File: config.mk
export PLATFORM = ihp-sg13g2
export DESIGN_NAME = ber_sync_ctrl
export DESIGN_NICKNAME = d
export VERILOG_FILES = /design/src/rtl/ber_sync_ctrl_pkg.sv /design/src/rtl/ber_sync_ctrl_sync_window_cnt.sv /design/src/rtl/ber_sync_ctrl.sv
export SDC_FILE = /design/constraint.sdc
export NUM_CORES = 1
export LEC_CHECK = 0
export ABC_AREA = 0
export BUFFER_PORTS_ARGS = -buffer_cell sg13g2_buf_4
export CAP_MARGIN = 20
export CORE_MARGIN = 20
export CORE_UTILIZATION = 29
export DETAILED_ROUTE_END_ITERATION = 8
export HOLD_SLACK_MARGIN = 0.06
export SETUP_SLACK_MARGIN = 0.1
export SYNTH_ARGS = -nofsm -noshare
export SYNTH_HDL_FRONTEND = slang
export SYNTH_HIERARCHICAL = 1
export SYNTH_SLANG_ARGS = --single-unit
export TNS_END_PERCENT = 1
File: constraint.sdc
create_clock -name clk -period 3.41 [get_ports clk]
set_input_delay 0.341 -clock clk [delete_from_list [all_inputs] [get_ports clk]]
set_output_delay 0.341 -clock clk [all_outputs]
set_load 0.02 [all_outputs]
File: src/rtl/ber_sync_ctrl_pkg.sv
// Shared definitions for the BER synchronization controller and the uBlaze register map.
package ber_sync_ctrl_pkg;

    typedef enum logic [1:0] {
        ST_IDLE  = 2'b00,
        ST_SYNC  = 2'b01,
        ST_COUNT = 2'b10
    } sync_state_t;

    localparam int PRBS_MAX_CYCLES_DEF = 511;
    localparam int BITS_PER_ADDR_DEF   = 255;

endpackage

File: src/rtl/ber_sync_ctrl_sync_window_cnt.sv
// Candidate-window counters: bit_cnt walks one window, addr_idx walks the candidate list.
module sync_window_cnt #(
    parameter int PRBS_MAX_CYCLES = 511,
    parameter int BITS_PER_ADDR   = 255,
    localparam int BCW = $clog2(BITS_PER_ADDR + 1),
    localparam int AW  = $clog2(PRBS_MAX_CYCLES)
) (
    input  logic           clk,
    input  logic           i_reset_n,
    input  logic           i_clr,
    input  logic           i_step,
    output logic [BCW-1:0] o_bit_cnt,
    output logic [AW-1:0]  o_addr_idx,
    output logic           o_win_last,
    output logic           o_sweep_last
);

    logic [BCW-1:0] r_bit_cnt;
    logic [AW-1:0]  r_addr_idx;
    logic           w_win_last;
    logic           w_sweep_last;

    assign w_win_last   = (r_bit_cnt == BCW'(BITS_PER_ADDR));
    assign w_sweep_last = (r_addr_idx == AW'(PRBS_MAX_CYCLES - 1));

    // addr_idx saturates on the last candidate so it never wraps past the tap range
    always_ff @(posedge clk) begin
        if (!i_reset_n || i_clr) begin
            r_bit_cnt  <= '0;
            r_addr_idx <= '0;
        end else if (i_step) begin
            if (w_win_last) begin
                r_bit_cnt <= '0;
                if (!w_sweep_last)
                    r_addr_idx <= r_addr_idx + AW'(1);
            end else begin
                r_bit_cnt <= r_bit_cnt + BCW'(1);
            end
        end
    end

    assign o_bit_cnt    = r_bit_cnt;
    assign o_addr_idx   = r_addr_idx;
    assign o_win_last   = w_win_last;
    assign o_sweep_last = w_sweep_last;

endmodule

File: src/rtl/ber_sync_ctrl.sv
// BER synchronization controller: sweeps PRBS candidate latencies, then enables BER counting.
module ber_sync_ctrl
    import ber_sync_ctrl_pkg::*;
#(
    parameter int PRBS_MAX_CYCLES = PRBS_MAX_CYCLES_DEF,
    parameter int BITS_PER_ADDR   = BITS_PER_ADDR_DEF
) (
    input  logic                               clk,
    input  logic                               i_reset_n,
    input  logic                               i_en_rx,
    input  logic                               i_ctrl,
    input  logic                               i_start,
    input  logic                               i_stop,
    output logic                               o_synchro_en,
    output logic                               o_prbs_cmp_curr_addr_done,
    output logic                               o_ber_counter_en,
    output logic                               o_ber_clr,
    output logic                               o_sync_done,
    output logic [1:0]                         o_state,
    output logic [$clog2(PRBS_MAX_CYCLES)-1:0] o_addr_idx
);

    localparam int BCW = $clog2(BITS_PER_ADDR + 1);

    sync_state_t    r_state;
    logic           r_synchro_en;
    logic           r_done;
    logic           r_ber_en;
    logic           r_ber_clr;
    logic           r_sync_done;

    logic           w_cnt_clr;
    logic           w_cnt_step;
    logic [BCW-1:0] w_bit_cnt;
    logic           w_win_last;
    logic           w_sweep_last;

    // Counters are cleared in the same edge the FSM lands in IDLE so o_addr_idx reads 0 at once
    assign w_cnt_clr  = !i_en_rx || (r_state == ST_IDLE) || (i_ctrl && i_stop);
    assign w_cnt_step = i_en_rx && i_ctrl && !i_stop && (r_state == ST_SYNC);

    sync_window_cnt #(
        .PRBS_MAX_CYCLES (PRBS_MAX_CYCLES),
        .BITS_PER_ADDR   (BITS_PER_ADDR)
    ) u_win_cnt (
        .clk          (clk),
        .i_reset_n    (i_reset_n),
        .i_clr        (w_cnt_clr),
        .i_step       (w_cnt_step),
        .o_bit_cnt    (w_bit_cnt),
        .o_addr_idx   (o_addr_idx),
        .o_win_last   (w_win_last),
        .o_sweep_last (w_sweep_last)
    );

    always_ff @(posedge clk) begin
        if (!i_reset_n) begin
            r_state      <= ST_IDLE;
            r_synchro_en <= 1'b0;
            r_done       <= 1'b0;
            r_ber_en     <= 1'b0;
            r_ber_clr    <= 1'b0;
            r_sync_done  <= 1'b0;
        end else begin
            r_ber_clr <= 1'b0;
            if (!i_en_rx) begin
                r_state      <= ST_IDLE;
                r_synchro_en <= 1'b0;
                r_done       <= 1'b0;
                r_ber_en     <= 1'b0;
                r_sync_done  <= 1'b0;
            end else if (i_ctrl) begin
                unique case (r_state)
                    ST_IDLE: begin
                        if (i_start && !i_stop) begin
                            r_state      <= ST_SYNC;
                            r_synchro_en <= 1'b1;
                            r_done       <= 1'b0;
                            r_ber_clr    <= 1'b1;
                        end
                    end
                    ST_SYNC: begin
                        if (i_stop) begin
                            r_state      <= ST_IDLE;
                            r_synchro_en <= 1'b0;
                            r_done       <= 1'b0;
                            r_sync_done  <= 1'b0;
                        end else if (w_win_last && w_sweep_last) begin
                            r_state      <= ST_COUNT;
                            r_synchro_en <= 1'b0;
                            r_done       <= 1'b0;
                            r_ber_en     <= 1'b1;
                            r_sync_done  <= 1'b1;
                        end else begin
                            // done is raised one strobe ahead so it covers the window's final symbol
                            r_done <= (w_bit_cnt == BCW'(BITS_PER_ADDR - 1));
                        end
                    end
                    ST_COUNT: begin
                        if (i_stop) begin
                            r_state     <= ST_IDLE;
                            r_ber_en    <= 1'b0;
                            r_sync_done <= 1'b0;
                        end
                    end
                    default: begin
                        r_state      <= ST_IDLE;
                        r_synchro_en <= 1'b0;
                        r_done       <= 1'b0;
                        r_ber_en     <= 1'b0;
                        r_sync_done  <= 1'b0;
                    end
                endcase
            end
        end
    end

    assign o_synchro_en              = r_synchro_en;
    assign o_prbs_cmp_curr_addr_done = r_done;
    assign o_ber_counter_en          = r_ber_en;
    assign o_ber_clr                 = r_ber_clr;
    assign o_sync_done               = r_sync_done;
    assign o_state                   = r_state;

endmodule

==> results of run 1 <==
-- power groups by stage --
stage | Sequential, W | Combinational, W | Clock, W
after floorplan | 0.000386 | 0.00000940 | 0
after global placement | 0.000386 | 0.0000147 | 0
after detailed placement | 0.000386 | 0.0000146 | 0
after CTS | 0.000380 | 0.0000147 | 0.000119
after global routing | 0.000380 | 0.0000172 | 0.000129
final | 0.000381 | 0.0000151 | 0.000114
-- sequential cells by signal, indices dropped and copies added (netlist names) --
register	cells
o_state	2
u_win_cnt/o_addr_idx	9
o_sync_done	1
u_win_cnt/o_bit_cnt	8
o_synchro_en	1
o_ber_clr	1
o_ber_counter_en	1
o_prbs_cmp_curr_addr_done	1
-- cells in the mapped netlist (4+ instances only) --
library cell  count  area [sq um]
nor2_1           25           181
nand4_1           8          87.1
nor3_1            8          72.6
dfrbpq_1         24          1180
nand3_1           6          54.4
nand2b_1          4          36.3
inv_1             7          38.1
xnor2_1           9           131
xor2_1            5          72.6
a21oi_1           6          54.4
nand2_1          13          94.3
nor4_1            5          54.4
o21ai_1           4          36.3
-- layer usage --
layer | part of all wire, % | up-vias | track usage (%)
Metal5 | 0 | - | 0
Metal3 | 44 | 9 | 5.60
Metal1 | - | 595 | -
Metal2 | 55 | 458 | 8.72
Metal4 | 0.86 | 0 | 0
-- cell type report --
cell class                      instances  area [sq um]
Clock buffer                            5          72.6
Tie cell                               24           174
Timing Repair Buffer                   25           334
Multi-Input combinational cell        109          1100
Inverter                                7          38.1
Fill cell                             510          4950
Sequential cell                        24          1180
-- worst max-delay path by stage --
stage                                          to  slack (ns)  cells past startpoint
after floorplan           u_win_cnt/o_addr_idx[4]        1.96                      8
after global placement    u_win_cnt/o_addr_idx[4]        1.84                      8
after detailed placement  u_win_cnt/o_addr_idx[2]        1.78                      8
after CTS                 u_win_cnt/o_addr_idx[2]        1.91                      7
after global routing      u_win_cnt/o_addr_idx[2]        1.80                      7
final                     u_win_cnt/o_addr_idx[2]        1.91                      7
-- kinds of logic after synthesis --
family	Yosys count	share of synthesized area (%)
and+or+nand+nor	79	30.0
xor gates and xnor gates	14	8.51
AOI/OAI and AO/OA	14	5.92
DFF	24	49.2
other	2	0.608
muxes	2	1.52
buffers and inverters	11	4.18
-- cell usage in the layout (no fill, tap or decap), drive strengths merged --
cell / netlist / layout
nand2: 13 / 13
nor4: 6 / 6
a221oi: 2 / 2
nor3: 8 / 8
xor2: 5 / 5
dfrbpq: 24 / 24
and2: 2 / 2
nor2: 25 / 25
nand2b: 6 / 6
nand3: 6 / 6
mux2: 2 / 2
xnor2: 9 / 9
buf: 4 / 30
or4: 1 / 1
o21ai: 4 / 4
tiehi: 2 / 24
inv: 7 / 7
nor2b: 1 / 1
or3: 1 / 1
a22oi: 2 / 2
nand4: 8 / 8
a21oi: 6 / 6
and4: 2 / 2
-- metrics by stage --
step | hold WS, ns | power, W | instances | util, %
5_1_grt | 0.289 | 0.000526 | 194 | 36.9
3_5_place_dp | 0.298 | 0.000400 | 189 | 35.9
3_3_place_gp | 0.285 | 0.000400 | 189 | 35.9
6_report | 0.299 | 0.000510 | 194 | 36.9
2_1_floorplan | 0.318 | 0.000395 | 168 | -
4_1_cts | 0.301 | 0.000514 | 194 | 36.9
-- tightest hold or removal path, cell delays in order (launching register included) --
cell,delay [ns]
dfrbpq_1,0.19
a21oi_1,0.05
nor3_1,0.03
==> out/results.ini, run 1 <==
[setup_path]
worstSetupPathType = reg -> reg
endpoint_kind = flip-flop
path_max_fanout = 6
cp_top_family = simple AND/OR/NAND/NOR gates
required_ns = 3.49
r2r-start = o_state[1]
path_cells = nand2b_2 -> nor2_1 -> and2_1 -> nand4_1 -> nor4_1 -> xnor2_1 -> nor2_1
critPathLaunchType = flip-flop
path_common_cell = nor2_1
crit_path_max_incr_delay_ns = 0.31
critPathBufInv = 0
startpoint = o_state[1]
cpMaxStageDelayCell = nand4_1
arrival_ns = 1.58
r2r_slack_ns = 1.91
rr_worst_depth = 7
reg2reg_to = u_win_cnt/o_addr_idx[2]

[floorplanning]
fp.dieArea_sq_um = 17100
ios = 22
fp.dieW_microns = 131
fp-row-count = 23
tap_cells = 0
fp.coreArea_sq_um = 7850
die_y_microns = 131
start_util_pct = 30.4

[route]
metal2_length_microns = 2250
wirelength_microns = 4080
wl_metal3_microns = 1800
drt.antenna.violating_nets = 0
via_per_inst = 5.47
drt_iter0_drc = 31
wl_metal4_microns = 35
avgRoutedWirePerCell_microns = 21.0
first_pass_iters = 4
vias = 1062
drc = 0

[pwr]
pwr-share-comb_pct = 3.0
sequentialPowerShare_pct = 74.7
p_leak_nw = 319
ir_drop_mv = 0.976
power_density_nw_per_um2 = 176
swShare_pct = 13.5
p_clk_share_pct = 22.3
internal_power_w = 0.000440
power.switching_w = 0.0000688

[clocking]
cts.repair.resized = 0
cts_made_buffers = 5
post-cts-setup-buffers = 0
clock-sinks = 24
htreeDepth = 2
hold_buffers = 0
cts-root-buf = buf_4
clk_latency_ns = 0.20
cts_tree = done
clk_pin_slew_worst_paths_ns = 0.05
ctsLongestPathBuffers = 2

[place]
dp_hpwl_microns = 3150
routabilityCongestion = 0.537
io_buffers = 21
dpl_worst_slack_ns = 1.78
placement.cell_area_sq_um = 2820

[synth]
syn-cell-area_sq_um = 2390
ys_ff_latch = 24
syn-instance-count = 146
ys_types = 26
ys_warn_count = 4
synthFlopType = dfrbpq_1
avgSynthCellArea_sq_um = 16.4
seq_area_frac_synth_pct = 49.2

[grt]
grt_usage_pct = 3.48
grt_max_degree = 9
grt_pass1_vias = 1135
grt_pass1_wl_microns = 6730
antenna_found_initial = 0
grt.overflow.total = 0

[sta]
worst_pin_slew_ns = 0.338
setup_viol = 0
hold_viol = 0
setup_total_negative_slack_ns = 0
post-route-period-util_pct = 44.1
fanout_violations = 0
finClkSkew_ns = 0.00343
rsz0062_at_grt = no
final.min_clock_period_ns = 1.50
slew_headroom_pct = 86.5
worst_slack_ns = 1.91
slew_violations = 0
fmax_mhz = 665

[cells_and_area]
postLayoutCellArea_sq_um = 2890
final_nets = 202
drive_above_1_share_pct = 15.5
area_growth_pct = 21.1
diodes = 0

[worst_hold_path]
hold_start = o_synchro_en
holdPathStages = 2
hold_path_class = reg -> reg
whs_endpoint = o_synchro_en

[run]
cap_violations = 0

[outcome]
status = completed

Note: power is estimated with default switching activity, not from simulation.
==> run 2: changes to the inputs <==
==> constraint.sdc (replaced) <==
create_clock -name clk -period 1.27 [get_ports clk]
set_input_delay 0.127 -clock clk [delete_from_list [all_inputs] [get_ports clk]]
set_output_delay 0.127 -clock clk [all_outputs]
set_load 0.02 [all_outputs]
==> run 2 against run 1 <==
Against the previous run: sequential power rose to 2.7 times the previous value; first-iteration DRC count rose by 87%; clock-buffer cell count rose by 2; die area did not move; global-route usage rose by 0.070 points; worst setup slack got worse by 1.8 ns; sequential share of layout area fell by 1.5 points; maximum frequency rose by 30%; largest cell class unchanged; highest routed layer unchanged.
==> out/results.ini, run 2 (synthesis gave the netlist of run 1 again) <==
[setup_path]
rr_worst_depth = 7
crit_path_max_incr_delay_ns = 0.19
required_ns = 1.35
cp_top_family = simple AND/OR/NAND/NOR gates
path_cells = nand2b_2 -> nor2_2 -> and2_2 -> and4_1 -> nand2b_1 -> or4_1 -> a21oi_1
critPathBufInv = 0
cpMaxStageDelayCell = dfrbpq_2
worstSetupEndpoint = u_win_cnt/o_addr_idx[0]
worstSetupPathType = reg -> reg
endpoint_kind = flip-flop
critPathLaunchType = flip-flop
path_max_fanout = 4
startpoint = o_state[1]
cp.depth = 7
r2r-start = o_state[1]
reg2reg_to = u_win_cnt/o_addr_idx[0]
r2r_slack_ns = 0.11
arrival_ns = 1.23

[route]
avgRoutedWirePerCell_microns = 20.2
routed.top_layer = Metal4
drt_iter0_drc = 58
drt.antenna.violating_nets = 0
wl_metal3_microns = 1950
vias = 1088
via_per_inst = 5.33
wirelength_microns = 4110
wl_metal4_microns = 20
drc = 0
metal2_length_microns = 2140
first_pass_iters = 4

[clocking]
cts_tree = done
clk_latency_ns = 0.20
hold_buffers = 0
cts-root-buf = buf_4
ctsLongestPathBuffers = 2
clk_pin_slew_worst_paths_ns = 0.05
clock-sinks = 24
cts_made_buffers = 5
htreeDepth = 2

[outcome]
status = completed

[grt]
grt_pass1_vias = 1144
grt.overflow.total = 0
grt_max_degree = 9
antenna_found_initial = 0
grt_pass1_wl_microns = 6750
grt_usage_pct = 3.55

[sta]
fmax_mhz = 865
setup_viol = 0
worst_pin_slew_ns = 0.216
rsz0062_at_grt = yes
hold_slack_ns = 0.109
finClkSkew_ns = 0.00701
post-route-period-util_pct = 91.0
slew_violations = 0
final.min_clock_period_ns = 1.16
slew_headroom_pct = 91.4
hold_viol = 0
fanout_violations = 0

[cells_and_area]
n_fill_cell = 521
layout_commonest_cell = buf_4
post-route-util_pct = 38.5
multi_input_area_sq_um = 1140
area_growth_pct = 26.4
ff_latch_area_sq_um = 1180
drive_above_1_share_pct = 19.6
diodes = 0
final_nets = 210
largest_reg_flops = 9
final_cell_mix = buf_4, nor2_1, tiehi

[pwr]
power_density_nw_per_um2 = 462
ir_drop_mv = 4.32
p_leak_nw = 309

[floorplanning]
fp.coreArea_sq_um = 7850
tap_cells = 0
fp.dieW_microns = 131
start_util_pct = 30.4
fp-row-count = 23
fp.dieArea_sq_um = 17100
ios = 22
die_y_microns = 131

[place]
dp_hpwl_microns = 3200
routabilityCongestion = 0.529
io_buffers = 21

[run]
cap_violations = 0

[worst_hold_path]
hold_path_class = in -> reg

==> run 2: changes by cell type in the layout (fill, tap and decap cells not counted), sizes merged <==
cell,change
buf,+10
==> run 2: how the worst min path moves through the flow <==
stage,startpoint,end,slack (ns),cells past startpoint
floorplan,i_ctrl,o_ber_counter_en,0.21,1
global placement,o_synchro_en,o_synchro_en,0.28,2
detailed placement,o_synchro_en,o_synchro_en,0.29,2
CTS,i_en_rx,o_ber_clr,0.10,2
global route,i_en_rx,o_ber_clr,0.09,2
finish,i_en_rx,o_ber_clr,0.11,2
==> run 2: layout make-up <==
type	instances	area share, %
sequential	24	39.1
multi-input combinational	109	37.6
timing repair buffer	33	13.3
tie	24	5.77
clock buffer	7	2.89
inverter	7	1.26
==> run 2: what timing repair did <==
action	CTS	global route
cloned	0	0
setup buffers	3	0
gates resized for setup	0	2
setup endpoints to repair	8	18
pin swaps	3	3
==> run 2: power breakdown <==
group | internal (W) | switching [W] | total, W
registers | 0.00102 | 0.000000843 | 0.00102
clock network | 0.000163 | 0.000167 | 0.000331
logic | 0.0000163 | 0.0000249 | 0.0000413
total | 0.00120 | 0.000193 | 0.00139
==> run 2: metrics by stage <==
stage | power (W) | cell area [sq um] | worst slack [ns] | std cells | setup TNS [ns]
floorplan | 0.00106 | 2590 | -0.0179 | 168 | -0.0351
global placement | 0.00108 | 2900 | 0.0458 | 194 | 0
detailed placement | 0.00108 | 2900 | 0.0520 | 194 | 0
CTS | 0.00141 | 3010 | 0.0599 | 204 | 0
global route | 0.00144 | 3020 | 0.0253 | 204 | 0
finish | 0.00139 | 3020 | 0.114 | 204 | 0
==> run 2: metal layers <==
| layer | track usage (%) | up-vias |
|---|---|---|
| Metal5 | 0 | - |
| Metal4 | 0 | 0 |
| Metal3 | 6.01 | 6 |
| Metal2 | 8.50 | 470 |
| Metal1 | - | 612 |
==> run 2: worst register-to-register path: stages (launching register included) <==
cell and delay [ns]:
dfrbpq_2 0.19, nand2b_2 0.11, nor2_2 0.06, and2_2 0.13
and4_1 0.19, nand2b_1 0.11, or4_1 0.17, a21oi_1 0.08
==> run 3: changes to the inputs <==
==> constraint.sdc (replaced) <==
create_clock -name clk -period 1.45 [get_ports clk]
set_input_delay 0.145 -clock clk [delete_from_list [all_inputs] [get_ports clk]]
set_output_delay 0.145 -clock clk [all_outputs]
set_load 0.02 [all_outputs]
==> run 3 against run 2 <==
Against the previous run: hold slack better by 0.013 ns; via count is 2.8% lower; critical path depth stayed put; sequential power is 12% lower; non-clock buffer count is 4 lower; flip-flop and latch count stayed put; clock-buffer cell count is 2 lower; final area is 1.9% lower; core utilization is 0.74 points lower; first-iteration DRC count is 47% lower; clock skew is 0.0041 ns lower.
==> out/results.ini, run 3 (synthesis gave the netlist of run 1 again) <==
[sta]
setup_viol = 0
fanout_violations = 0
hold_viol = 0
setup_total_negative_slack_ns = 0
worst_pin_slew_ns = 0.211
hold_slack_ns = 0.122
slew_violations = 0
final.min_clock_period_ns = 1.24
slew_headroom_pct = 91.6
finClkSkew_ns = 0.00294
rsz0062_at_grt = no
post-route-period-util_pct = 85.8
fmax_mhz = 804

[grt]
grt_usage_pct = 3.30
grt_pass1_wl_microns = 6360
grt.overflow.total = 0
grt_pass1_vias = 1094
grt_max_degree = 9
antenna_found_initial = 0

[setup_path]
arrival_ns = 1.33
path_max_fanout = 6
crit_path_max_incr_delay_ns = 0.21
endpoint_kind = flip-flop
path_cells = nand2b_2 -> nor2_2 -> and2_2 -> nand4_1 -> nor4_2 -> nand3_1 -> mux2_1
worstSetupPathType = reg -> reg
required_ns = 1.53
critPathLaunchType = flip-flop
cpMaxStageDelayCell = dfrbpq_2

[place]
routabilityCongestion = 0.529
io_buffers = 21
placement.cell_area_sq_um = 2830
dp_hpwl_microns = 3120

[floorplanning]
ios = 22
die_y_microns = 131
fp.dieArea_sq_um = 17100
fp.dieW_microns = 131
fp-row-count = 23
start_util_pct = 30.4
fp.coreArea_sq_um = 7850
tap_cells = 0

[cells_and_area]
layout_commonest_cell = buf_4
diodes = 0
largest_reg_flops = 9
final_cell_mix = buf_4, nor2_1, tiehi
drive_above_1_share_pct = 19.2
area_growth_pct = 23.9
postLayoutCellArea_sq_um = 2960
final_nets = 206

[outcome]
status = completed

[worst_hold_path]
hold_path_class = in -> reg

[pwr]
power_w = 0.00120
power_density_nw_per_um2 = 405
ir_drop_mv = 4.13
p_leak_nw = 314

[clocking]
clock-sinks = 24
cts_tree = done
htreeDepth = 2
hold_buffers = 0
clk_latency_ns = 0.19
cts-root-buf = buf_4
ctsLongestPathBuffers = 2
cts_made_buffers = 5
clk_pin_slew_worst_paths_ns = 0.05

[route]
avgRoutedWirePerCell_microns = 19.8
drt_iter0_drc = 31
wirelength_microns = 3930
drt.antenna.violating_nets = 0
via_per_inst = 5.34
first_pass_iters = 4
vias = 1058
drc = 0

[run]
cap_violations = 0

## run 3: cell types whose count changed in the layout (fill, tap and decap cells not counted), sizes merged
cell / change
buf: -6
## run 3: path summary, 6_finish.rpt
| path | startpoint | endpoint | slack, ns | depth (start not counted) |
|---|---|---|---|---|
| worst max-delay path | o_state[1] | u_win_cnt/o_addr_idx[8] | 0.21 | 7 |
| worst min-delay path | i_en_rx | o_ber_clr | 0.12 | 2 |
| worst max register to register | o_state[1] | u_win_cnt/o_addr_idx[8] | 0.21 | 7 |
| worst min register to register | o_synchro_en | o_synchro_en | 0.30 | 2 |
## run 3: worst max-delay path, delay by kind of cell (launching register included)
family	cells	cell delay, ns
and+or+nand+nor	6	0.76
DFF	1	0.21
muxes	1	0.15
## run 3: layer usage
layer / GRT usage, % / wire length (microns)
Metal2: 8.12 / 2110
Metal3: 5.40 / 1820
Metal4: 0 / 2
Metal5: 0 / 0
## run 3: layout make-up
cell class | count | area, sq um
timing repair buffer | 29 | 365
tie | 24 | 174
inverter | 7 | 38.1
clock buffer | 5 | 72.6
multi-input combinational | 109 | 1130
sequential | 24 | 1180
fill | 512 | 4890
## run 3: power breakdown
part | internal, W | switching [W]
sequential | 0.000895 | 0.000000710
combinational | 0.0000140 | 0.0000216
clock | 0.000127 | 0.000141
total | 0.00104 | 0.000164
## run 3: what timing repair did
item | in CTS | in global routing
endpoints found under the setup margin | 2 | 11
resized for setup | 2 | 6
setup buffers | 0 | 2
pin swaps | 0 | 3
## run 3: per-stage QoR
stage                     std cells  utilization (%)  setup WS, ns
after CTS                       196             37.2        0.0983
after global placement          191             36.1         0.115
after global routing            198             37.7         0.121
after detailed placement        191             36.1         0.103
final                           198             37.7         0.207
after floorplan                 168                -         0.118
